Note: the PDK is modified. The flow below ran on IHP SG13G2 with a modified .lib file, in which the cells' delays, pin capacitances and power were randomly rescaled. The results are therefore not those of the original IHP SG13G2. The other PDK files (.lef, .gds, wire RC) are unchanged.

File: src/rtl/hdmi_period_scheduler.sv
// Per-pixel HDMI period sequencer: video lead-in, active video and data-island scheduling.
// Define HDMI_DATA_ISLAND_EN to schedule data islands; leave it undefined for DVI-only output.
module hdmi_period_scheduler #(
    parameter int H_ACTIVE     = 1280,
    parameter int H_TOTAL      = 1650,
    parameter int V_ACTIVE     = 720,
    parameter int V_TOTAL      = 750,
    parameter int ISLAND_START = 1300,
    parameter int MAX_PKTS     = 2
) (
    input  logic        clk_pix,
    input  logic        rst,
    input  logic [10:0] counterX,
    input  logic [9:0]  counterY,
    input  logic        pkt_valid,
    output logic [2:0]  period,
    output logic [3:0]  ctl,
    output logic [4:0]  di_idx,
    output logic        pkt_start,
    output logic        pkt_done,
    output logic        island_active
);

`ifdef HDMI_DATA_ISLAND_EN
    localparam bit ISLAND_EN = 1'b1;
`else
    localparam bit ISLAND_EN = 1'b0;
`endif

    localparam logic [10:0] X_ACTIVE = 11'(H_ACTIVE);
    localparam logic [10:0] X_TOTAL  = 11'(H_TOTAL);
    localparam logic [10:0] X_ISLAND = 11'(ISLAND_START);
    localparam logic [10:0] X_PRE    = 11'(H_TOTAL - 10);
    localparam logic [10:0] X_GB     = 11'(H_TOTAL - 2);
    localparam logic [9:0]  Y_ACTIVE = 10'(V_ACTIVE);
    localparam logic [9:0]  Y_TOTAL  = 10'(V_TOTAL);
    localparam logic [9:0]  Y_LAST   = 10'(V_TOTAL - 1);
    localparam logic [2:0]  PKT_MAX  = 3'(MAX_PKTS);

    if (ISLAND_START < H_ACTIVE + 12) begin : g_err_island_start
        $error("hdmi_period_scheduler: ISLAND_START must be >= H_ACTIVE+12");
    end
    if (ISLAND_START + 24 + 32 * MAX_PKTS > H_TOTAL - 10) begin : g_err_island_len
        $error("hdmi_period_scheduler: data island overlaps the video lead-in");
    end
    if (MAX_PKTS < 1 || MAX_PKTS > 4) begin : g_err_max_pkts
        $error("hdmi_period_scheduler: MAX_PKTS must be in 1..4");
    end

    typedef enum logic [2:0] {
        ST_CTRL, ST_DI_PRE, ST_DI_GB_LEAD, ST_DI_DATA, ST_DI_GB_TRAIL
    } state_t;

    typedef enum logic [2:0] {
        P_CTRL    = 3'd0,
        P_VID_PRE = 3'd1,
        P_VID_GB  = 3'd2,
        P_VIDEO   = 3'd3,
        P_DI_PRE  = 3'd4,
        P_DI_GB   = 3'd5,
        P_DI_DATA = 3'd6
    } period_t;

    // state/cnt describe the pixel already on the outputs; *_n describe the pixel now sampled
    state_t      state, state_n;
    logic [4:0]  cnt, cnt_n;
    logic [2:0]  pkt_cnt, pkt_cnt_n;
    logic        more, more_n;
    logic        in_range, video_led;
    logic [9:0]  next_row;
    period_t     period_n;
    logic [3:0]  ctl_n;
    logic [4:0]  di_idx_n;
    logic        pkt_start_n, pkt_done_n, island_n;

    assign in_range  = (counterX < X_TOTAL) && (counterY < Y_TOTAL);
    assign next_row  = (counterY == Y_LAST) ? 10'd0 : counterY + 10'd1;
    assign video_led = next_row < Y_ACTIVE;

    always_comb begin
        // NOTE: every signal gets a default first so no path leaves it unassigned (no latch).
        state_n     = state;
        cnt_n       = cnt;
        pkt_cnt_n   = pkt_cnt;
        more_n      = more;
        pkt_start_n = 1'b0;
        pkt_done_n  = 1'b0;
        if (in_range) begin
            unique case (state)
                ST_CTRL: begin
                    if (ISLAND_EN && counterX == X_ISLAND && pkt_valid) begin
                        state_n = ST_DI_PRE;
                        cnt_n   = 5'd0;
                    end
                end
                ST_DI_PRE: begin
                    if (cnt == 5'd7) begin
                        state_n = ST_DI_GB_LEAD;
                        cnt_n   = 5'd0;
                    end else begin
                        cnt_n = cnt + 5'd1;
                    end
                end
                ST_DI_GB_LEAD: begin
                    if (cnt == 5'd1) begin
                        state_n     = ST_DI_DATA;
                        cnt_n       = 5'd0;
                        pkt_start_n = 1'b1;
                    end else begin
                        cnt_n = cnt + 5'd1;
                    end
                end
                ST_DI_DATA: begin
                    if (cnt == 5'd31) begin
                        cnt_n = 5'd0;
                        if (more) pkt_start_n = 1'b1;
                        else      state_n     = ST_DI_GB_TRAIL;
                    end else begin
                        cnt_n = cnt + 5'd1;
                        // The continue decision is taken on the word-31 pixel itself.
                        if (cnt == 5'd30) begin
                            pkt_done_n = 1'b1;
                            pkt_cnt_n  = pkt_cnt + 3'd1;
                            more_n     = pkt_valid && ((pkt_cnt + 3'd1) < PKT_MAX);
                        end
                    end
                end
                ST_DI_GB_TRAIL: begin
                    if (cnt == 5'd1) begin
                        state_n   = ST_CTRL;
                        cnt_n     = 5'd0;
                        pkt_cnt_n = 3'd0;
                        more_n    = 1'b0;
                    end else begin
                        cnt_n = cnt + 5'd1;
                    end
                end
                default: state_n = ST_CTRL;
            endcase
        end
    end

    always_comb begin
        period_n = P_CTRL;
        ctl_n    = 4'b0000;
        di_idx_n = 5'd0;
        island_n = 1'b0;
        if (in_range) begin
            if (counterX < X_ACTIVE && counterY < Y_ACTIVE) begin
                period_n = P_VIDEO;
            end else if (video_led && counterX >= X_GB) begin
                period_n = P_VID_GB;
            end else if (video_led && counterX >= X_PRE) begin
                period_n = P_VID_PRE;
                ctl_n    = 4'b0001;
            end
            unique case (state_n)
                ST_DI_PRE: begin
                    period_n = P_DI_PRE;
                    ctl_n    = 4'b0101;
                    island_n = 1'b1;
                end
                ST_DI_GB_LEAD, ST_DI_GB_TRAIL: begin
                    period_n = P_DI_GB;
                    island_n = 1'b1;
                end
                ST_DI_DATA: begin
                    period_n = P_DI_DATA;
                    di_idx_n = cnt_n;
                    island_n = 1'b1;
                end
                default: ;
            endcase
        end
    end

    always_ff @(posedge clk_pix or posedge rst) begin
        if (rst) begin
            state         <= ST_CTRL;
            cnt           <= 5'd0;
            pkt_cnt       <= 3'd0;
            more          <= 1'b0;
            period        <= 3'd0;
            ctl           <= 4'b0000;
            di_idx        <= 5'd0;
            pkt_start     <= 1'b0;
            pkt_done      <= 1'b0;
            island_active <= 1'b0;
        end else begin
            // NOTE: non-blocking so every register samples the pre-edge values together.
            state         <= state_n;
            cnt           <= cnt_n;
            pkt_cnt       <= pkt_cnt_n;
            more          <= more_n;
            period        <= period_n;
            ctl           <= ctl_n;
            di_idx        <= di_idx_n;
            pkt_start     <= pkt_start_n;
            pkt_done      <= pkt_done_n;
            island_active <= island_n;
        end
    end

endmodule

File: config.mk
export PLATFORM = ihp-sg13g2
export DESIGN_NAME = hdmi_period_scheduler
export DESIGN_NICKNAME = d
export VERILOG_FILES = /design/src/rtl/hdmi_period_scheduler.sv
export SDC_FILE = /design/constraint.sdc
export NUM_CORES = 1
export LEC_CHECK = 0
export ABC_CLOCK_PERIOD_IN_PS = 800
export BUFFER_PORTS_ARGS = -buffer_cell sg13g2_buf_4
export CORE_MARGIN = 20
export CORE_UTILIZATION = 50
export DETAILED_ROUTE_END_ITERATION = 10
export GPL_TIMING_DRIVEN = 0
export HOLD_SLACK_MARGIN = 0.03
export LIB_FILES = /design/modified/sg13g2_stdcell_typ_1p20V_25C.lib
export PLACE_DENSITY = 0.79
export SLEW_MARGIN = 20
export SYNTH_ARGS = -nofsm -noshare
export SYNTH_HDL_FRONTEND = slang
export SYNTH_SLANG_ARGS = --single-unit
File: constraint.sdc
create_clock -name clk_pix -period 0.8 [get_ports clk_pix]
set_input_delay 0.08 -clock clk_pix [delete_from_list [all_inputs] [get_ports clk_pix]]
set_output_delay 0.08 -clock clk_pix [all_outputs]
set_load 0.01 [all_outputs]
File: ihp-sg13g2_excerpts/config.mk
# Excerpt of ihp-sg13g2/config.mk
# The design's config.mk overrides what is set with ?=.
export DONT_USE_CELLS += \
sg13g2_lgcp_1 \
sg13g2_sighold \
sg13g2_slgcp_1 \
sg13g2_dfrbp_2
export MIN_ROUTING_LAYER    ?= Metal2
export MAX_ROUTING_LAYER    ?= Metal5
File: ihp-sg13g2_excerpts/tech.lef
# Excerpt of ihp-sg13g2/lef/sg13g2_tech.lef
LAYER Metal2
  TYPE ROUTING ;
  DIRECTION VERTICAL ;
  PITCH 0.48 ;
  WIDTH 0.20 ;
END Metal2
LAYER Metal3
  TYPE ROUTING ;
  DIRECTION HORIZONTAL ;
  PITCH 0.42 ;
  WIDTH 0.20 ;
END Metal3
LAYER Metal4
  TYPE ROUTING ;
  DIRECTION VERTICAL ;
  PITCH 0.48 ;
  WIDTH 0.20 ;
END Metal4
LAYER Metal5
  TYPE ROUTING ;
  DIRECTION HORIZONTAL ;
  PITCH 0.42 ;
  WIDTH 0.20 ;
END Metal5
# Excerpt of ihp-sg13g2/lef/sg13g2_stdcell.lef
SITE CoreSite
  CLASS CORE ;
  SIZE 0.48 BY 3.78 ;
END CoreSite
File: ihp-sg13g2_excerpts/setRC.tcl
# Excerpt of ihp-sg13g2/setRC.tcl
# Resistance in kohm and capacitance in pF, per um of wire. Final timing uses extracted values instead.
set_layer_rc -layer Metal2 -resistance 2.53519E-03 -capacitance 1.69121E-04
set_layer_rc -layer Metal3 -resistance 1.54329E-03 -capacitance 1.82832E-04
set_layer_rc -layer Metal4 -resistance 6.31424E-04 -capacitance 1.66454E-04
set_layer_rc -layer Metal5 -resistance 6.84051E-04 -capacitance 8.57431E-05
set_wire_rc -signal -resistance 2.07259E-03 -capacitance 1.73072E-04
set_wire_rc -clock -resistance 2.48603E-03 -capacitance 1.44812E-04
File: ihp-sg13g2_excerpts/modified/cells.lib
/* Modified .lib (not the original IHP SG13G2 values) */
/* Excerpt of the modified library that the flow read. It holds, for a selection of cell families,
   the type with the most total area after synthesis (run 1). It also covers part of the worst setup
   path after layout (run 1). Some of that path's arcs have their delay table, with only the index
   points near the path's slews and loads. Of an arc's conditions, only those that set its delay on
   the path are kept. The other tables are samples, cut to their first index points. Everything else
   is left out. */
/* /design/modified/sg13g2_stdcell_typ_1p20V_25C.lib (modified) */
library (sg13g2_stdcell_typ_1p20V_25C) {
  delay_model : table_lookup;
  capacitive_load_unit (1,pf);
  leakage_power_unit : "1pW";
  time_unit : "1ns";
  voltage_unit : "1V";
  input_threshold_pct_fall : 50;
  input_threshold_pct_rise : 50;
  nom_voltage : 1.2;
  output_threshold_pct_fall : 50;
  output_threshold_pct_rise : 50;
  slew_lower_threshold_pct_fall : 20;
  slew_lower_threshold_pct_rise : 20;
  slew_upper_threshold_pct_fall : 80;
  slew_upper_threshold_pct_rise : 80;
  power_lut_template (POWER_7x7ds1) {
    variable_1 : input_transition_time;
    variable_2 : total_output_net_capacitance;
  }
  lu_table_template (TIMING_DELAY_7x7ds1) {
    variable_1 : input_net_transition;
    variable_2 : total_output_net_capacitance;
  }
  power_lut_template (passive_POWER_7x1ds1) {
    variable_1 : input_transition_time;
  }
  cell (sg13g2_a221oi_1) {
    area : 14.5152;
    cell_leakage_power : 181.534;
    pin (Y) {
      direction : "output";
      function : "!((A1*A2)+(B1*B2)+C1)";
      timing () {
        related_pin : "A2";
        timing_sense : negative_unate;
        timing_type : combinational;
        when : "(A1 * B1 * !B2 * !C1)";
        cell_rise (TIMING_DELAY_7x7ds1) {
          index_1 ("0.0186, 0.0966");
          index_2 ("0.001, 0.0234");
          values ( \
            "0.0818485, 0.219613", \
            "0.102733, 0.241364" \
          );
        }
      }
      internal_power () {
        related_pin : "C1";
        rise_power (POWER_7x7ds1) {
          index_1 ("0.0186, 0.0966");
          index_2 ("0.001, 0.0234, 0.039");
          values ( \
            "0.00364231, 0.00394769, 0.00394871", \
            "0.00350227, 0.00371412, 0.00374793" \
          );
        }
      }
    }
    pin (A1) {
      direction : "input";
      capacitance : 0.00261056;
      rise_capacitance : 0.0025883;
      fall_capacitance : 0.00263283;
    }
    pin (A2) {
      direction : "input";
      capacitance : 0.00264217;
      rise_capacitance : 0.00268467;
      fall_capacitance : 0.00259969;
    }
    pin (B1) {
      direction : "input";
      capacitance : 0.00257359;
      rise_capacitance : 0.00256626;
      fall_capacitance : 0.00258091;
    }
    pin (B2) {
      direction : "input";
      capacitance : 0.00265812;
      rise_capacitance : 0.00271502;
      fall_capacitance : 0.00260123;
    }
    pin (C1) {
      direction : "input";
      capacitance : 0.00251319;
      rise_capacitance : 0.00258137;
      fall_capacitance : 0.00244502;
    }
  }
  cell (sg13g2_and2_1) {
    area : 9.072;
    cell_leakage_power : 123.849;
    pin (X) {
      direction : "output";
      function : "(A*B)";
      timing () {
        related_pin : "A";
        timing_sense : positive_unate;
        timing_type : combinational;
        cell_rise (TIMING_DELAY_7x7ds1) {
          index_1 ("0.0186, 0.0966");
          index_2 ("0.001, 0.0234, 0.039");
          values ( \
            "0.0318228, 0.0648394, 0.0858168", \
            "0.0472739, 0.0807576, 0.101699" \
          );
        }
      }
    }
    pin (A) {
      direction : "input";
      capacitance : 0.00284767;
      rise_capacitance : 0.00284969;
      fall_capacitance : 0.00284563;
    }
    pin (B) {
      direction : "input";
      capacitance : 0.00284045;
      rise_capacitance : 0.00290024;
      fall_capacitance : 0.00278067;
    }
  }
  cell (sg13g2_buf_1) {
    area : 7.2576;
    cell_leakage_power : 70.6029;
    pin (X) {
      direction : "output";
      function : "A";
    }
    pin (A) {
      direction : "input";
      capacitance : 0.00221812;
      rise_capacitance : 0.00224688;
      fall_capacitance : 0.00218937;
    }
  }
  cell (sg13g2_buf_4) {
    area : 14.5152;
    pin (X) {
      direction : "output";
      function : "A";
      timing () {
        related_pin : "A";
        timing_sense : positive_unate;
        timing_type : combinational;
        cell_rise (TIMING_DELAY_7x7ds1) {
          index_1 ("0.0186, 0.0966");
          index_2 ("0.001, 0.0936");
          values ( \
            "0.0439349, 0.0908126", \
            "0.0697884, 0.117399" \
          );
        }
        cell_fall (TIMING_DELAY_7x7ds1) {
          index_1 ("0.0186, 0.0966");
          index_2 ("0.001, 0.0936, 0.156");
          values ( \
            "0.0387157, 0.0785205, 0.100477", \
            "0.061904, 0.102334, 0.124387" \
          );
        }
      }
    }
    pin (A) {
      direction : "input";
      capacitance : 0.00362811;
      rise_capacitance : 0.00378202;
      fall_capacitance : 0.00347421;
    }
  }
  cell (sg13g2_buf_8) {
    area : 23.5872;
    pin (X) {
      direction : "output";
      function : "A";
      timing () {
        related_pin : "A";
        timing_sense : positive_unate;
        timing_type : combinational;
        cell_rise (TIMING_DELAY_7x7ds1) {
          index_1 ("0.0186, 0.0966");
          index_2 ("0.001, 0.1872");
          values ( \
            "0.0346396, 0.0798008", \
            "0.0580807, 0.103971" \
          );
        }
      }
    }
    pin (A) {
      direction : "input";
      capacitance : 0.00839446;
      rise_capacitance : 0.00853467;
      fall_capacitance : 0.00825427;
    }
  }
  cell (sg13g2_dfrbpq_1) {
    area : 48.9888;
    cell_leakage_power : 622.83;
    pin (Q) {
      direction : "output";
      function : "IQ";
      timing () {
        related_pin : "CLK";
        timing_sense : non_unate;
        timing_type : rising_edge;
        cell_rise (TIMING_DELAY_7x7ds1) {
          index_1 ("0.0186, 0.0966, 0.174");
          index_2 ("0.001, 0.0234, 0.039");
          values ( \
            "0.0953503, 0.135149, 0.161572", \
            "0.118269, 0.158418, 0.184912", \
            "0.133927, 0.174003, 0.200489" \
          );
        }
      }
    }
    pin (CLK) {
      direction : "input";
      capacitance : 0.00238192;
      rise_capacitance : 0.00255364;
      fall_capacitance : 0.00218159;
      internal_power () {
        rise_power (passive_POWER_7x1ds1) {
          index_1 ("0.0186, 0.0966, 0.174");
          values ( \
            "0.0101631, 0.00980766, 0.00983195" \
          );
        }
      }
    }
    pin (D) {
      direction : "input";
      capacitance : 0.00122087;
      rise_capacitance : 0.0012122;
      fall_capacitance : 0.00122956;
    }
    pin (RESET_B) {
      direction : "input";
      capacitance : 0.00437453;
      rise_capacitance : 0.00438307;
      fall_capacitance : 0.00436741;
    }
    ff (IQ,IQN) {
      clear : "RESET_B'";
      clocked_on : "CLK";
      next_state : "D";
    }
  }
  cell (sg13g2_inv_1) {
    area : 5.4432;
    cell_leakage_power : 68.0435;
    pin (Y) {
      direction : "output";
      function : "!(A)";
      timing () {
        related_pin : "A";
        timing_sense : negative_unate;
        timing_type : combinational;
        cell_rise (TIMING_DELAY_7x7ds1) {
          index_1 ("0.0186, 0.0966");
          index_2 ("0.001, 0.0234");
          values ( \
            "0.0150122, 0.0619747", \
            "0.0290784, 0.0929867" \
          );
        }
      }
    }
    pin (A) {
      direction : "input";
      capacitance : 0.00235131;
      rise_capacitance : 0.00239374;
      fall_capacitance : 0.00230888;
    }
  }
  cell (sg13g2_mux2_1) {
    area : 18.144;
    cell_leakage_power : 174.901;
    pin (X) {
      direction : "output";
      function : "(!S*A0)+(S*A1)";
      timing () {
        related_pin : "A0";
        timing_sense : positive_unate;
        timing_type : combinational;
        cell_rise (TIMING_DELAY_7x7ds1) {
          index_1 ("0.0186, 0.0966");
          index_2 ("0.001, 0.0234");
          values ( \
            "0.068431, 0.1296", \
            "0.0991918, 0.160649" \
          );
        }
      }
    }
    pin (A0) {
      direction : "input";
      capacitance : 0.00275274;
      rise_capacitance : 0.00279478;
      fall_capacitance : 0.0027107;
    }
    pin (A1) {
      direction : "input";
      capacitance : 0.00285576;
      rise_capacitance : 0.00289763;
      fall_capacitance : 0.0028139;
    }
    pin (S) {
      direction : "input";
      capacitance : 0.00499981;
      rise_capacitance : 0.00504562;
      fall_capacitance : 0.00495399;
    }
  }
  cell (sg13g2_nand3_1) {
    area : 9.072;
    cell_leakage_power : 83.6974;
    pin (Y) {
      direction : "output";
      function : "!(A*B*C)";
      timing () {
        related_pin : "A";
        timing_sense : negative_unate;
        timing_type : combinational;
        cell_fall (TIMING_DELAY_7x7ds1) {
          index_1 ("0.0186, 0.0966, 0.174");
          index_2 ("0.001, 0.0234, 0.039");
          values ( \
            "0.0228434, 0.0937264, 0.142119", \
            "0.0360987, 0.112882, 0.16155", \
            "0.0445293, 0.131211, 0.180842" \
          );
        }
      }
      internal_power () {
        related_pin : "C";
        rise_power (POWER_7x7ds1) {
          index_1 ("0.0186, 0.0966");
          index_2 ("0.001, 0.0234");
          values ( \
            "0.00223524, 0.00224656", \
            "0.00203345, 0.00214516" \
          );
        }
      }
    }
    pin (A) {
      direction : "input";
      capacitance : 0.00319654;
      rise_capacitance : 0.00323647;
      fall_capacitance : 0.00315662;
    }
    pin (B) {
      direction : "input";
      capacitance : 0.00334053;
      rise_capacitance : 0.00345755;
      fall_capacitance : 0.00322352;
    }
    pin (C) {
      direction : "input";
      capacitance : 0.00330688;
      rise_capacitance : 0.00344128;
      fall_capacitance : 0.00317248;
    }
  }
  cell (sg13g2_nor2_1) {
    area : 7.2576;
    cell_leakage_power : 87.8989;
    pin (Y) {
      direction : "output";
      function : "!(A+B)";
    }
    pin (A) {
      direction : "input";
      capacitance : 0.00279743;
      rise_capacitance : 0.00277121;
      fall_capacitance : 0.00282365;
    }
    pin (B) {
      direction : "input";
      capacitance : 0.00268554;
      rise_capacitance : 0.00275335;
      fall_capacitance : 0.00261771;
    }
  }
  cell (sg13g2_nor3_2) {
    area : 16.3296;
    pin (Y) {
      direction : "output";
      function : "!(A+B+C)";
      timing () {
        related_pin : "A";
        timing_sense : negative_unate;
        timing_type : combinational;
        cell_rise (TIMING_DELAY_7x7ds1) {
          index_1 ("0.0186, 0.0966");
          index_2 ("0.001, 0.0468");
          values ( \
            "0.0523653, 0.205885", \
            "0.0711678, 0.226403" \
          );
        }
      }
    }
    pin (A) {
      direction : "input";
      capacitance : 0.00529891;
      rise_capacitance : 0.0052384;
      fall_capacitance : 0.00535943;
    }
    pin (B) {
      direction : "input";
      capacitance : 0.00529166;
      rise_capacitance : 0.00529014;
      fall_capacitance : 0.00529316;
    }
    pin (C) {
      direction : "input";
      capacitance : 0.0051261;
      rise_capacitance : 0.0052837;
      fall_capacitance : 0.0049685;
    }
  }
  cell (sg13g2_o21ai_1) {
    area : 9.072;
    cell_leakage_power : 105.111;
    pin (Y) {
      direction : "output";
      function : "!((A1+A2)*B1)";
      timing () {
        related_pin : "A2";
        timing_sense : negative_unate;
        timing_type : combinational;
        cell_fall (TIMING_DELAY_7x7ds1) {
          index_1 ("0.0186, 0.0966");
          index_2 ("0.001, 0.0234");
          values ( \
            "0.0353902, 0.120306", \
            "0.056309, 0.151867" \
          );
        }
      }
    }
    pin (A1) {
      direction : "input";
      capacitance : 0.0032704;
      rise_capacitance : 0.00336025;
      fall_capacitance : 0.00318055;
    }
    pin (A2) {
      direction : "input";
      capacitance : 0.00324038;
      rise_capacitance : 0.00342171;
      fall_capacitance : 0.00305905;
    }
    pin (B1) {
      direction : "input";
      capacitance : 0.00311334;
      rise_capacitance : 0.00320063;
      fall_capacitance : 0.00302605;
    }
  }
  cell (sg13g2_or2_1) {
    area : 9.072;
    cell_leakage_power : 97.6607;
    pin (X) {
      direction : "output";
      function : "(A+B)";
      timing () {
        related_pin : "A";
        timing_sense : positive_unate;
        timing_type : combinational;
        cell_rise (TIMING_DELAY_7x7ds1) {
          index_1 ("0.0186, 0.0966, 0.174");
          index_2 ("0.001, 0.0234, 0.039");
          values ( \
            "0.0343837, 0.074628, 0.101122", \
            "0.0570535, 0.0976171, 0.124144", \
            "0.0716732, 0.112767, 0.139268" \
          );
        }
      }
    }
    pin (A) {
      direction : "input";
      capacitance : 0.00199969;
      rise_capacitance : 0.00199203;
      fall_capacitance : 0.00200733;
    }
    pin (B) {
      direction : "input";
      capacitance : 0.00186067;
      rise_capacitance : 0.00190266;
      fall_capacitance : 0.00181867;
    }
  }
  cell (sg13g2_tielo) {
    area : 7.2576;
    cell_leakage_power : 37.0227;
    pin (L_LO) {
      direction : "output";
      function : "0";
    }
  }
  cell (sg13g2_xnor2_1) {
    area : 14.5152;
    cell_leakage_power : 142.18;
    pin (Y) {
      direction : "output";
      function : "!(A^B)";
      timing () {
        related_pin : "A";
        timing_sense : non_unate;
        timing_type : combinational;
        cell_rise (TIMING_DELAY_7x7ds1) {
          index_1 ("0.0186, 0.0966");
          index_2 ("0.001, 0.0234");
          values ( \
            "0.0326377, 0.111849", \
            "0.0491627, 0.13115" \
          );
        }
      }
    }
    pin (A) {
      direction : "input";
      capacitance : 0.00455365;
      rise_capacitance : 0.00458053;
      fall_capacitance : 0.00452677;
    }
    pin (B) {
      direction : "input";
      capacitance : 0.00412153;
      rise_capacitance : 0.00413878;
      fall_capacitance : 0.00410428;
    }
  }
}
Results with the modified .lib:
* Yosys cells after proc, flatten, opt, wreduce, memory -nomap -nowiden
Index checks and enable logic that the tools add are counted.
Widths: inputs -> output; s select.
** Word-level totals
- Flip-flop bits (word level) :: 27
- Input bits :: 24
- Word-level logic and storage cells :: 92
** Cells by class
- $lt $le $gt $ge :: 8
- Equality and inequality tests :: 16
- Add/sub/neg operators :: 3
- Multiplexer cells :: 44
- Reduce and logical (&&, ||, !) cells :: 11
** Operator list (number)
- $lt 10x10->1 const B :: 3
- $mux 3 :: 10
- $mux 5 :: 6
- $ge 11x11->1 const B :: 2
- $lt 11x11->1 const B :: 2
- $mux 1 :: 17
- $pmux 3 s5 :: 1
- $pmux 5 s3 :: 1
- $eq 3x2->1 const B :: 4
- $add 10x1->10 const B :: 1
- $eq 10x10->1 const B :: 1
- $eq 5x5->1 const B :: 2
- $mux 10 :: 1
- $pmux 3 s3 :: 1
- $mux 4 :: 2
- $eq 3x1->1 const B :: 2
- $eq 3x3->1 const B :: 2
- $ne 2x2->1 const B :: 3
- $pmux 3 s2 :: 1
- $add 5x1->5 const B :: 1
- $eq 5x1->1 const B :: 1
- $eq 5x3->1 const B :: 1
- $logic_and 1x1->1 :: 5
- $reduce_and 5->1 :: 1
- other kinds (8) :: 11

* Depth between registers and ports, before layout
Gate-level depths: netlist (run 1).
- Word-level depth :: 9
- Mapped depth :: 7
- Depth with buffers taken out :: 5

* Least setup slack after synthesis (run 1)
No wires, ideal clock.
- Path type :: flip-flop to flip-flop
- From :: register cnt[3]
- To :: register pkt_cnt[2]
- Stages on the path, launching flop included :: 7
- Buffers on the path :: 1
- Slack :: 0.184 ns
- Period minus slack after synthesis :: 0.616 ns
- Arrival time :: 0.544 ns
- Cell sequence :: dfrbpq_1 -> or2_1 -> buf_2 -> or3_1 -> o21ai_1 -> a21o_1 -> nand3_1
** Between the ends
- Longest elaborated chain between the ends :: 3
** Ends and longest elaborated chain
- from (decl) :: RTL line 66 : logic [4:0] cnt, cnt_n;
- from (signal assigned) :: RTL line 192 : cnt <= cnt_n;
- $eq 5x5->1, or another cell as far along :: RTL line 121 : if (cnt == 5'd30) begin
- $ne 2x2->1 (no line)
- $reduce_and 5->1 (no line) *
- to (signal assigned) :: RTL line 193 : pkt_cnt <= pkt_cnt_n;
- to (decl) :: RTL line 67 : logic [2:0] pkt_cnt, pkt_cnt_n;
Every way passes the cells marked *; elsewhere a longest branch is shown, timed or not.
A chain may end at the register's enable or synchronous reset.

* Worst setup path in the final report (run 1)
- From :: input counterX[2]
- To :: register di_idx[1]
** Between the ends
- Longest elaborated chain between the ends :: 6
** Ends and longest elaborated chain
- from (decl) :: RTL line 13 : input logic [10:0] counterX,
- $lt 11x11->1 * :: RTL line 76 : assign in_range = (counterX < X_TOTAL) && (counterY < Y_TOTAL);
- $logic_and 1x1->1 * :: RTL line 76
- $mux 3 :: RTL line 88 : if (in_range) begin
- $eq 3x2->1 :: RTL line 157 : unique case (state_n)
- $mux 5 :: RTL line 157
- $mux 5 * :: RTL line 148 : if (in_range) begin
- via di_idx_n[1] :: RTL line 73 : logic [4:0] di_idx_n;
- to (signal assigned) :: RTL line 197 : di_idx <= di_idx_n;
- to (decl) :: RTL line 18 : output logic [4:0] di_idx,
The timed path passes the listed nets; every way through them passes the cells marked *.

* The excerpt's cells in the synthesized netlist (run 1)
** Cells by type
- dfrbpq_1 :: number 24, area of all instances 1175.7 sq um
- nand3_1 :: number 15, area of all instances 136.1 sq um
- a221oi_1 :: number 9, area of all instances 130.6 sq um
- inv_1 :: number 15, area of all instances 81.6 sq um
- and2_1 :: number 8, area of all instances 72.6 sq um
- o21ai_1 :: number 7, area of all instances 63.5 sq um
- or2_1 :: number 7, area of all instances 63.5 sq um
- nor2_1 :: number 8, area of all instances 58.1 sq um
- nor3_2 :: number 2, area of all instances 32.7 sq um
- buf_1 :: number 4, area of all instances 29.0 sq um
- buf_8 :: number 1, area of all instances 23.6 sq um
- mux2_1 :: number 1, area of all instances 18.1 sq um
- buf_4 :: number 1, area of all instances 14.5 sq um
- xnor2_1 :: number 1, area of all instances 14.5 sq um
- tielo :: number 1, area of all instances 7.3 sq um
- types not in the excerpt (16) :: number 68, area of all instances 703.9 sq um
- all cells :: number 172, area of all instances 2625.3 sq um

* Cell delays on the worst setup path of the routed design (run 1)
With extracted wires. A load is pins plus wire; the timer also models wire resistance, so a delay can differ from the table's value at that load.
** Launch
- Path type :: input port to flip-flop
- Input arrival :: 0.0800 ns
** Arc by arc
- buf_4 :: arc A->X, transitions fall->fall, input wire delay 0.0001 ns, input transition 0.0001 ns, load 0.0075 pF, arc delay 0.0360 ns
- nor3_2 :: arc A->Y, transitions fall->rise, input wire delay 0.0001 ns, input transition 0.0126 ns, load 0.0042 pF, arc delay 0.0616 ns
- o21ai_1 :: arc A2->Y, transitions rise->fall, input wire delay 0.0000 ns, input transition 0.0462 ns, load 0.0050 pF, arc delay 0.0588 ns
- a221oi_1 :: arc A2->Y, transitions fall->rise, input wire delay 0.0001 ns, input transition 0.0437 ns, load 0.0046 pF, arc delay 0.1107 ns
- buf_4 :: arc A->X, transitions rise->rise, input wire delay 0.0000 ns, input transition 0.0861 ns, load 0.0167 pF, arc delay 0.0743 ns
- buf_2 :: arc A->X, transitions rise->rise, input wire delay 0.0001 ns, input transition 0.0222 ns, load 0.0457 pF, arc delay 0.0779 ns
- buf_8 :: arc A->X, transitions rise->rise, input wire delay 0.0002 ns, input transition 0.0630 ns, load 0.0168 pF, arc delay 0.0518 ns
- buf_2 :: arc A->X, transitions rise->rise, input wire delay 0.0002 ns, input transition 0.0147 ns, load 0.0466 pF, arc delay 0.0766 ns
- nand3_1 :: arc A->Y, transitions rise->fall, input wire delay 0.0006 ns, input transition 0.0632 ns, load 0.0082 pF, arc delay 0.0541 ns
- a221oi_1 :: arc B1->Y, transitions fall->rise, input wire delay 0.0001 ns, input transition 0.0484 ns, load 0.0034 pF, arc delay 0.0877 ns
** At the end point
- Arrival time :: 0.7709 ns
- Data required time :: 0.8282 ns
- Slack :: 0.0573 ns

Results with the modified .lib:
==> results of run 1 <==
## critical path, stage by stage
cell and delay, ps:
buf_4 40, nor3_2 60, o21ai_1 60, a221oi_1 110
buf_4 70, buf_2 80, buf_8 50, buf_2 80
nand3_1 50, a221oi_1 90
## what timing repair did
| action | 4_1_cts | 5_1_grt |
|---|---|---|
| pin swaps | 0 | 2 |
| endpoints found under the setup margin | 5 | 7 |
| resized for setup | 1 | 3 |
| setup buffers | 0 | 2 |
## cell type report
cell class | count | area share (%)
inverters | 15 | 2.468
clock buffers | 5 | 2.194
plain buffers | 8 | 2.578
repair buffers | 44 | 17.72
flip-flops and latches | 24 | 35.55
tie cells | 2 | 0.4388
multi-input cells | 124 | 39.06
## registers in the layout, summed over array words and instances (netlist names)
signal         flops
ctl                2
pkt_done           1
cnt                5
more               1
island_active      1
period             2
pkt_start          1
state              3
pkt_cnt            3
di_idx             5
## metal layers
metal,wire [um],up-vias
Metal5,0,-
Metal4,156,0
Metal3,2244,40
Metal2,3080,636
Metal1,-,737
## power by group
part | total, W | switching [W] | internal, W
Sequential | 0.00228 | 0.000237 | 0.00204
Combinational | 0.00128 | 0.000740 | 0.000538
Clock | 0.000364 | 0.000214 | 0.000150
Total | 0.00392 | 0.00119 | 0.00273
## through the flow
| stage | TNS, ps | cell area, um^2 | hold WS [ps] |
|---|---|---|---|
| after detailed placement | -1205 | 3192 | 176.9 |
| after floorplan | 0 | 2633 | 135.7 |
| after global placement | 0 | 3141 | 176.1 |
| after CTS | 0 | 3266 | 57.80 |
| final | 0 | 3308 | 64.20 |
| after global routing | 0 | 3308 | 67.48 |
## worst paths after layout
kind | from | to | slack (ps) | depth (start not counted)
min in group asynchronous | rst | di_idx[0] | 180 | 3
hold / removal | pkt_valid | more | 60 | 3
setup / recovery | counterX[2] | di_idx[1] | 60 | 10
setup reg to reg | state[0] | di_idx[4] | 60 | 5
hold reg to reg | pkt_cnt[0] | pkt_cnt[1] | 190 | 2
max in group asynchronous | rst | cnt[4] | 470 | 4
## cell families after synthesis
logic type	share of synthesized area, %
and+or+nand+nor	32.41
xor gates and xnor gates	0.5529
buffers and inverters	6.358
DFF	44.78
other	0.2764
AOI/OAI and AO/OA	14.92
muxes	0.6911
## cell usage in the layout (no fill, tap or decap), types with 8 or more instances in the layout
| cell type | synthesis | routed |
|---|---|---|
| a21o_1 | 8 | 8 |
| a221oi_1 | 9 | 9 |
| and2_1 | 8 | 8 |
| buf_1 | 4 | 9 |
| buf_4 | 1 | 42 |
| dfrbpq_1 | 24 | 24 |
| inv_1 | 15 | 15 |
| nand2_1 | 11 | 11 |
| nand3_1 | 15 | 15 |
| nor2_1 | 8 | 8 |
==> results.toml, run 1 <==
[die]
die-area_mm2 = 0.01265
rows = 18
pin_count = 39
core-area_mm2 = 0.004899
die_h_um = 112.5
die_w_um = 112.5
start_util_pct = 53.59
n_tap_cell = 0

[global_routing]
grt_pass1_vias = 1407
globalRouteOverflowTotal = 0
use_metal3_pct = 9.377
gr-usage-metal4_pct = 0
grtUsageTotal_pct = 6.331
grt_max_degree = 9
busiest_layer = "Metal2"
use_metal2_pct = 16.94
grt_pass1_wl_mm = 8.870
antenna_found_initial = 0

[synthesis]
avgSynthCellArea_um2 = 15.26
yosys_warnings = 1
synth_ff_type = "dfrbpq_1"
yosysMostFrequentCell = "dfrbpq_1"
netlist-cell-type-count = 31
synth_top_area_share_pct = 44.78
yosys-top-cells-count = "dfrbpq_1 (24), inv_1 (15), nand3_1 (15)"
yosysSeqAreaShare_pct = 44.78
synth.area.top_cells = "dfrbpq_1 (45%), nand3_1 (5.2%), a221oi_1 (5.0%)"
synth_cells = 172
syn_area_mm2 = 0.002625
ys_ff_latch = 24
synth_top_area_cell = "dfrbpq_1"

[critical_path]
critPathKind = "in2reg"
crit_required_ps = 830
crit_path_end_kind = "flop"
crit_path_start_kind = "input port"
crit_arrival_ps = 770
cp_max_fo = 8

[timing]
fmax_mhz = 1346
final_hold_viol_count = 0
rsz0062_at_grt = "no"
tightestPinTransition_ps = 166.5
max_slew_margin_pct = 93.36
maxSlewViolCount = 0
period_needed_ps = 742.7
fin_skew_ps = 2.173
period_share_pct = 92.84
setup_viol = 0
drv_fanout = 0
setup_slack_ps = 57.26

[place]
dp_slack_ps = -140.8
place_inst = 215
gp_congestion = 0.4835
dpl.hpwl_mm = 4.527
portBuffers = 35

[hold_path]
hold_path.class = "in2reg"

[clocking]
clock_latency_ps = 110
htree_levels = 2
cts_hold_buf = 0
path_clk_slew_ps = 30
cts.sinks = 24
cts.path.max_buffers = 2
cts-root-buf = "buf_4"
numCtsBuffers = 5
cts_tree = "done"

[pwr]
ir_drop_mv = 11.42
power_w = 0.003919
leakagePower_nw = 90.02
cellPowerDensity_mw_per_mm2 = 1185

[detailed_routing]
routed_wl_mm = 5.482
routedWlPerCell_um = 24.69
drt-vias-per-instance = 6.365
via_count = 1413
first_pass_iters = 4
drc = 0
ant_nets = 0
drtIter0Drc = 70

[cells_and_area]
instances_no_fill = 222
areaGrowthSynthToFinish_pct = 25.98
final_nets = 248
n_fill_cell = 242
diodes = 0
drive_gt1_share_pct = 23.87
seq_area_mm2 = 0.001176
final_util_pct = 67.52
multi_input_area_mm2 = 0.001292

[flow_run]
cap_violations = 0

[outcome]
status = "finished, final reports clean"
(Power assumes the default switching activity.)
==> inputs of run 2 (changes only) <==
Settings changed: CORE_UTILIZATION 50 to 36, PLACE_DENSITY 0.79 to 0.6, TNS_END_PERCENT from default to 10.
Results with the modified .lib:
==> results.toml, run 2 (synthesis gave the netlist of run 1 again) <==
[outcome]
status = "finished, final reports clean"

[flow_run]
cap_violations = 0

[hold_path]
whs_endpoint = "more"
worstHoldStart = "pkt_valid"
hold_path.class = "in2reg"
min_path_cells = 3

[timing]
final_hold_viol_count = 0
period_share_pct = 93.12
fin_skew_ps = 3.372
rsz0062_at_grt = "yes"
period_needed_ps = 744.9
tightestPinTransition_ps = 229.3
maxSlewViolCount = 0
drv_fanout = 0
max_slew_margin_pct = 90.85
setup_viol = 0
fmax_mhz = 1342

[die]
die_w_um = 125.4
n_tap_cell = 0
die-area_mm2 = 0.01573
rows = 21
die_h_um = 125.4
core-area_mm2 = 0.006744
pin_count = 39
start_util_pct = 38.93

[critical_path]
crit-reg2reg-launch = "cnt[3]"
crit_path_end_kind = "flop"
r2r_cells = 6
path_cells = "or2_1, buf_2, or3_1, o21ai_1, a21o_1, nand3_1"
crit_required_ps = 840
critPathKind = "reg2reg"
crit_path_max_incr_delay_ps = 200
r2r_setup_slack_ps = 60
crit_arrival_ps = 790
cp_max_fo = 5
crit_path_start_kind = "flop"
crit_slowest_cell = "o21ai_1"
r2r-end = "pkt_cnt[2]"

[clocking]
clock_latency_ps = 110
numCtsBuffers = 5
cts.path.max_buffers = 2
htree_levels = 2
path_clk_slew_ps = 30
cts-root-buf = "buf_4"
cts_hold_buf = 0
cts_tree = "done"
cts.sinks = 24

[pwr]
cellPowerDensity_mw_per_mm2 = 1191
leakagePower_nw = 161.8
internal_power_w = 0.002734
power_w = 0.003942
switchingPower_w = 0.001207
p_comb_share_pct = 32.7
switching_share_pct = 30.63
ir_drop_mv = 7.356
sequentialPowerShare_pct = 58.1
clock_power_share_pct = 9.3

[detailed_routing]
first_pass_iters = 4
ant_nets = 0
drt-vias-per-instance = 6.452
via_count = 1426
drtIter0Drc = 31
routedWlPerCell_um = 26.24
routed_wl_mm = 5.799
drc = 0

[place]
gp_congestion = 0.4976
portBuffers = 35
dpl.hpwl_mm = 4.727

[global_routing]
grt_pass1_wl_mm = 9.180
antenna_found_initial = 0
grt_max_degree = 9
globalRouteOverflowTotal = 0
grtUsageTotal_pct = 5.100
grt_pass1_vias = 1493

[cells_and_area]
final_nets = 247
final_common_cell = "buf_4"
final_util_pct = 49.07
diodes = 0
reg_top3 = "cnt x5, di_idx x5"
drive_gt1_share_pct = 24.43
n_fill_cell = 407
mostFrequentLayoutCells = "buf_4 (43), dfrbpq_1 (23), nand3_1 (15), inv_1 (15), nand2_1 (11)"
areaGrowthSynthToFinish_pct = 26.05
-- run 2: cell count changes in the layout (fill, tap and decap cells not counted) --
cell	change
buf_4	+1
buf_2	-2
nor2_1	-1
dfrbpq_1	-1
dfrbpq_2	+1
nor2_2	+1
-- run 2: final cells by class --
class	instances	area, um^2	area share [%]
repair buffers	43	582.4	17.60
clock buffers	5	72.58	2.193
flip-flops and latches	24	1178	35.58
inverters	15	81.65	2.467
tie cells	2	14.52	0.4386
plain buffers	8	85.28	2.577
multi-input cells	124	1295	39.14
-- run 2: critical path, delay by kind of cell (launching register included) --
family,cells,cell delay (ps)
AOI/OAI and AO/OA,2,310
and+or+nand+nor,3,180
DFF,1,120
buffers and inverters,1,60
-- run 2: repair_timing --
action	4_1_cts	5_1_grt
resized for setup	2	5
setup buffers	0	1
endpoints found under the setup margin	6	9
pin swaps	0	5
-- run 2: worst max path at each step --
stage / from / endpoint / slack (ps) / depth (start not counted)
after floorplan: counterX[2] / di_idx[0] / 180 / 7
after global placement: cnt[0] / di_idx[0] / 30 / 5
after detailed placement: counterX[2] / di_idx[2] / -160 / 10
after CTS: cnt[0] / di_idx[0] / 5 / 5
after global routing: counterX[2] / di_idx[2] / -10 / 10
final: cnt[3] / pkt_cnt[2] / 60 / 6
-- run 2: power by group through the flow --
stage                     clock, W  combinational, W  sequential, W
final                     0.000365           0.00129        0.00229
after global routing      0.000420           0.00143        0.00232
after CTS                 0.000380           0.00124        0.00228
after detailed placement         0           0.00123        0.00228
after floorplan                  0          0.000753        0.00225
after global placement           0           0.00119        0.00227
-- run 2: per-stage QoR --
| step | hold slack, ps | TNS [ps] | instances | cell area, um^2 | setup slack, ps |
|---|---|---|---|---|---|
| global route | 59.79 | -14.52 | 221 | 3309 | -14.52 |
| global placement | 177.0 | 0 | 208 | 3141 | 32.01 |
| CTS | 59.21 | 0 | 220 | 3268 | 4.684 |
| detailed placement | 176.0 | -1621 | 215 | 3192 | -162.8 |
| finish | 61.90 | 0 | 221 | 3309 | 55.05 |
| floorplan | 135.7 | 0 | 173 | 2633 | 183.8 |
-- run 2: routing by layer --
metal   track usage, %  vias to the layer above  wire [um]
Metal3           7.797                       31       2427
Metal4               0                        0        111
Metal2           13.29                      660       3260
Metal1               -                      735          -
Metal5               0                        -          0
==> inputs of run 3 (changes only) <==
Settings changed: ABC_CLOCK_PERIOD_IN_PS 800 to 850, RECOVER_POWER from default to 100.
Clock period 0.8 ns to 0.85 ns, I/O delays scaled along.
Results with the modified .lib:
==> results.toml, run 3 (synthesis gave the netlist of run 1 again) <==
[detailed_routing]
routedWlPerCell_um = 26.30
routed_wl_mm = 5.785
drt-vias-per-instance = 6.432
ant_nets = 0
drtIter0Drc = 56
drc = 0
via_count = 1415
first_pass_iters = 4

[cells_and_area]
mostFrequentLayoutCells = "buf_4 (27), dfrbpq_1 (24), buf_1 (21)"
n_fill_cell = 415
seq_area_mm2 = 0.001176
final_cell_area_mm2 = 0.003192
diodes = 0
drive_gt1_share_pct = 16.36
areaGrowthSynthToFinish_pct = 21.56
multi_input_area_mm2 = 0.001286
reg_top3 = "cnt x5, di_idx x5"
final_common_cell = "buf_4"
final_nets = 246

[timing]
final.setup.tns_ps = 0
final_hold_viol_count = 0
period_share_pct = 95.44
rsz0062_at_grt = "yes"
setup_viol = 0
drv_fanout = 0
tightestPinTransition_ps = 300.8
fin_skew_ps = 2.991
setup_slack_ps = 38.76
fmax_mhz = 1233
period_needed_ps = 811.2
max_slew_margin_pct = 88.00
maxSlewViolCount = 0

[place]
dpl.hpwl_mm = 4.727
dp_slack_ps = -117.8
postPlaceCellArea_mm2 = 0.003192
gp_congestion = 0.4976
portBuffers = 35

[critical_path]
crit_arrival_ps = 840
crit_path_end_kind = "flop"
cp_max_fo = 6
crit_path_start_kind = "flop"
r2r_cells = 5
crit_required_ps = 880
r2r_setup_slack_ps = 40
r2r-end = "di_idx[0]"
crit-reg2reg-launch = "cnt[3]"
critPathKind = "reg2reg"

[clocking]
cts-root-buf = "buf_4"
cts_setup_buffers = 0
htree_levels = 2
cts_tree = "done"
path_clk_slew_ps = 30
cts.sinks = 24
clock_latency_ps = 110
numCtsBuffers = 5
cts.path.max_buffers = 2

[pwr]
clock_power_share_pct = 9.6
leakagePower_nw = 163.9
switchingPower_w = 0.001118
switching_share_pct = 31.16
internal_power_w = 0.002470
p_comb_share_pct = 30.9
cellPowerDensity_mw_per_mm2 = 1124
ir_drop_mv = 6.945
sequentialPowerShare_pct = 59.5

[die]
n_tap_cell = 0
start_util_pct = 38.93
core-area_mm2 = 0.006744
rows = 21
die_h_um = 125.4
pin_count = 39
die_w_um = 125.4
die-area_mm2 = 0.01573

[outcome]
status = "finished, final reports clean"

[global_routing]
grt_max_degree = 9
grt_pass1_wl_mm = 9.180
antenna_found_initial = 0
grtUsageTotal_pct = 5.100
grt_pass1_vias = 1493
globalRouteOverflowTotal = 0

[hold_path]
worstHoldStart = "pkt_valid"
whs_endpoint = "more"
min_path_cells = 3
hold_path.class = "in2reg"

[flow_run]
cap_violations = 0
## run 3: what timing repair did
item                                   CTS  global route
hold buffers                             0             0
gates cloned                             0             0
setup endpoints to repair                3             5
endpoints found under the hold margin    0             0
resized for setup                        1             2
pin swaps                                0             0
## run 3: how the worst max path moves through the flow
| stage | startpoint | endpoint | cells after the start |
|---|---|---|---|
| 6_report | cnt[3] | di_idx[0] | 5 |
| 5_1_grt | cnt[3] | period[1] | 5 |
| 4_1_cts | counterX[2] | di_idx[0] | 10 |
| 3_5_place_dp | counterX[2] | di_idx[2] | 10 |
| 3_3_place_gp | cnt[0] | di_idx[0] | 5 |
| 2_1_floorplan | counterX[2] | di_idx[0] | 7 |
## run 3: power by group through the flow
stage               logic (W)  clock network (W)  registers (W)
floorplan            0.000708                  0        0.00212
global route          0.00124           0.000395        0.00217
global placement      0.00112                  0        0.00213
detailed placement    0.00116                  0        0.00215
CTS                   0.00116           0.000358        0.00214
finish                0.00111           0.000343        0.00214
## run 3: metrics by stage
step | hold WS (ps) | utilization, % | power [W] | std cells
5_1_grt | 64.79 | 47.32 | 0.003800 | 220
4_1_cts | 64.21 | 48.43 | 0.003665 | 220
2_1_floorplan | 140.7 | - | 0.002824 | 173
3_3_place_gp | 178.6 | 46.57 | 0.003253 | 208
6_report | 66.70 | 47.32 | 0.003589 | 220
3_5_place_dp | 181.0 | 47.32 | 0.003309 | 215
## run 3: worst max-delay path: stages, from the launching register on
cell      delay (ps)
dfrbpq_1         130
or2_1             70
buf_2             60
nor3_2           140
o21ai_1          200
a221oi_1         130
## run 3: cell type report
class                      instances  share of cell area [%]
inverter                          15                   2.558
multi-input combinational        124                   40.31
buffer                             8                   2.672
tie                                2                  0.4548
timing repair buffer              42                   14.89
sequential                        24                   36.84
clock buffer                       5                   2.274
## run 3: per-layer routing
layer / part of all wire (%) / vias up / track usage, % / wire, um
Metal5: 0 / - / 0 / 0
Metal2: 56 / 645 / 13.29 / 3214
Metal1: - / 735 / - / -
Metal3: 42 / 35 / 7.797 / 2404
Metal4: 2.9 / 0 / 0 / 165
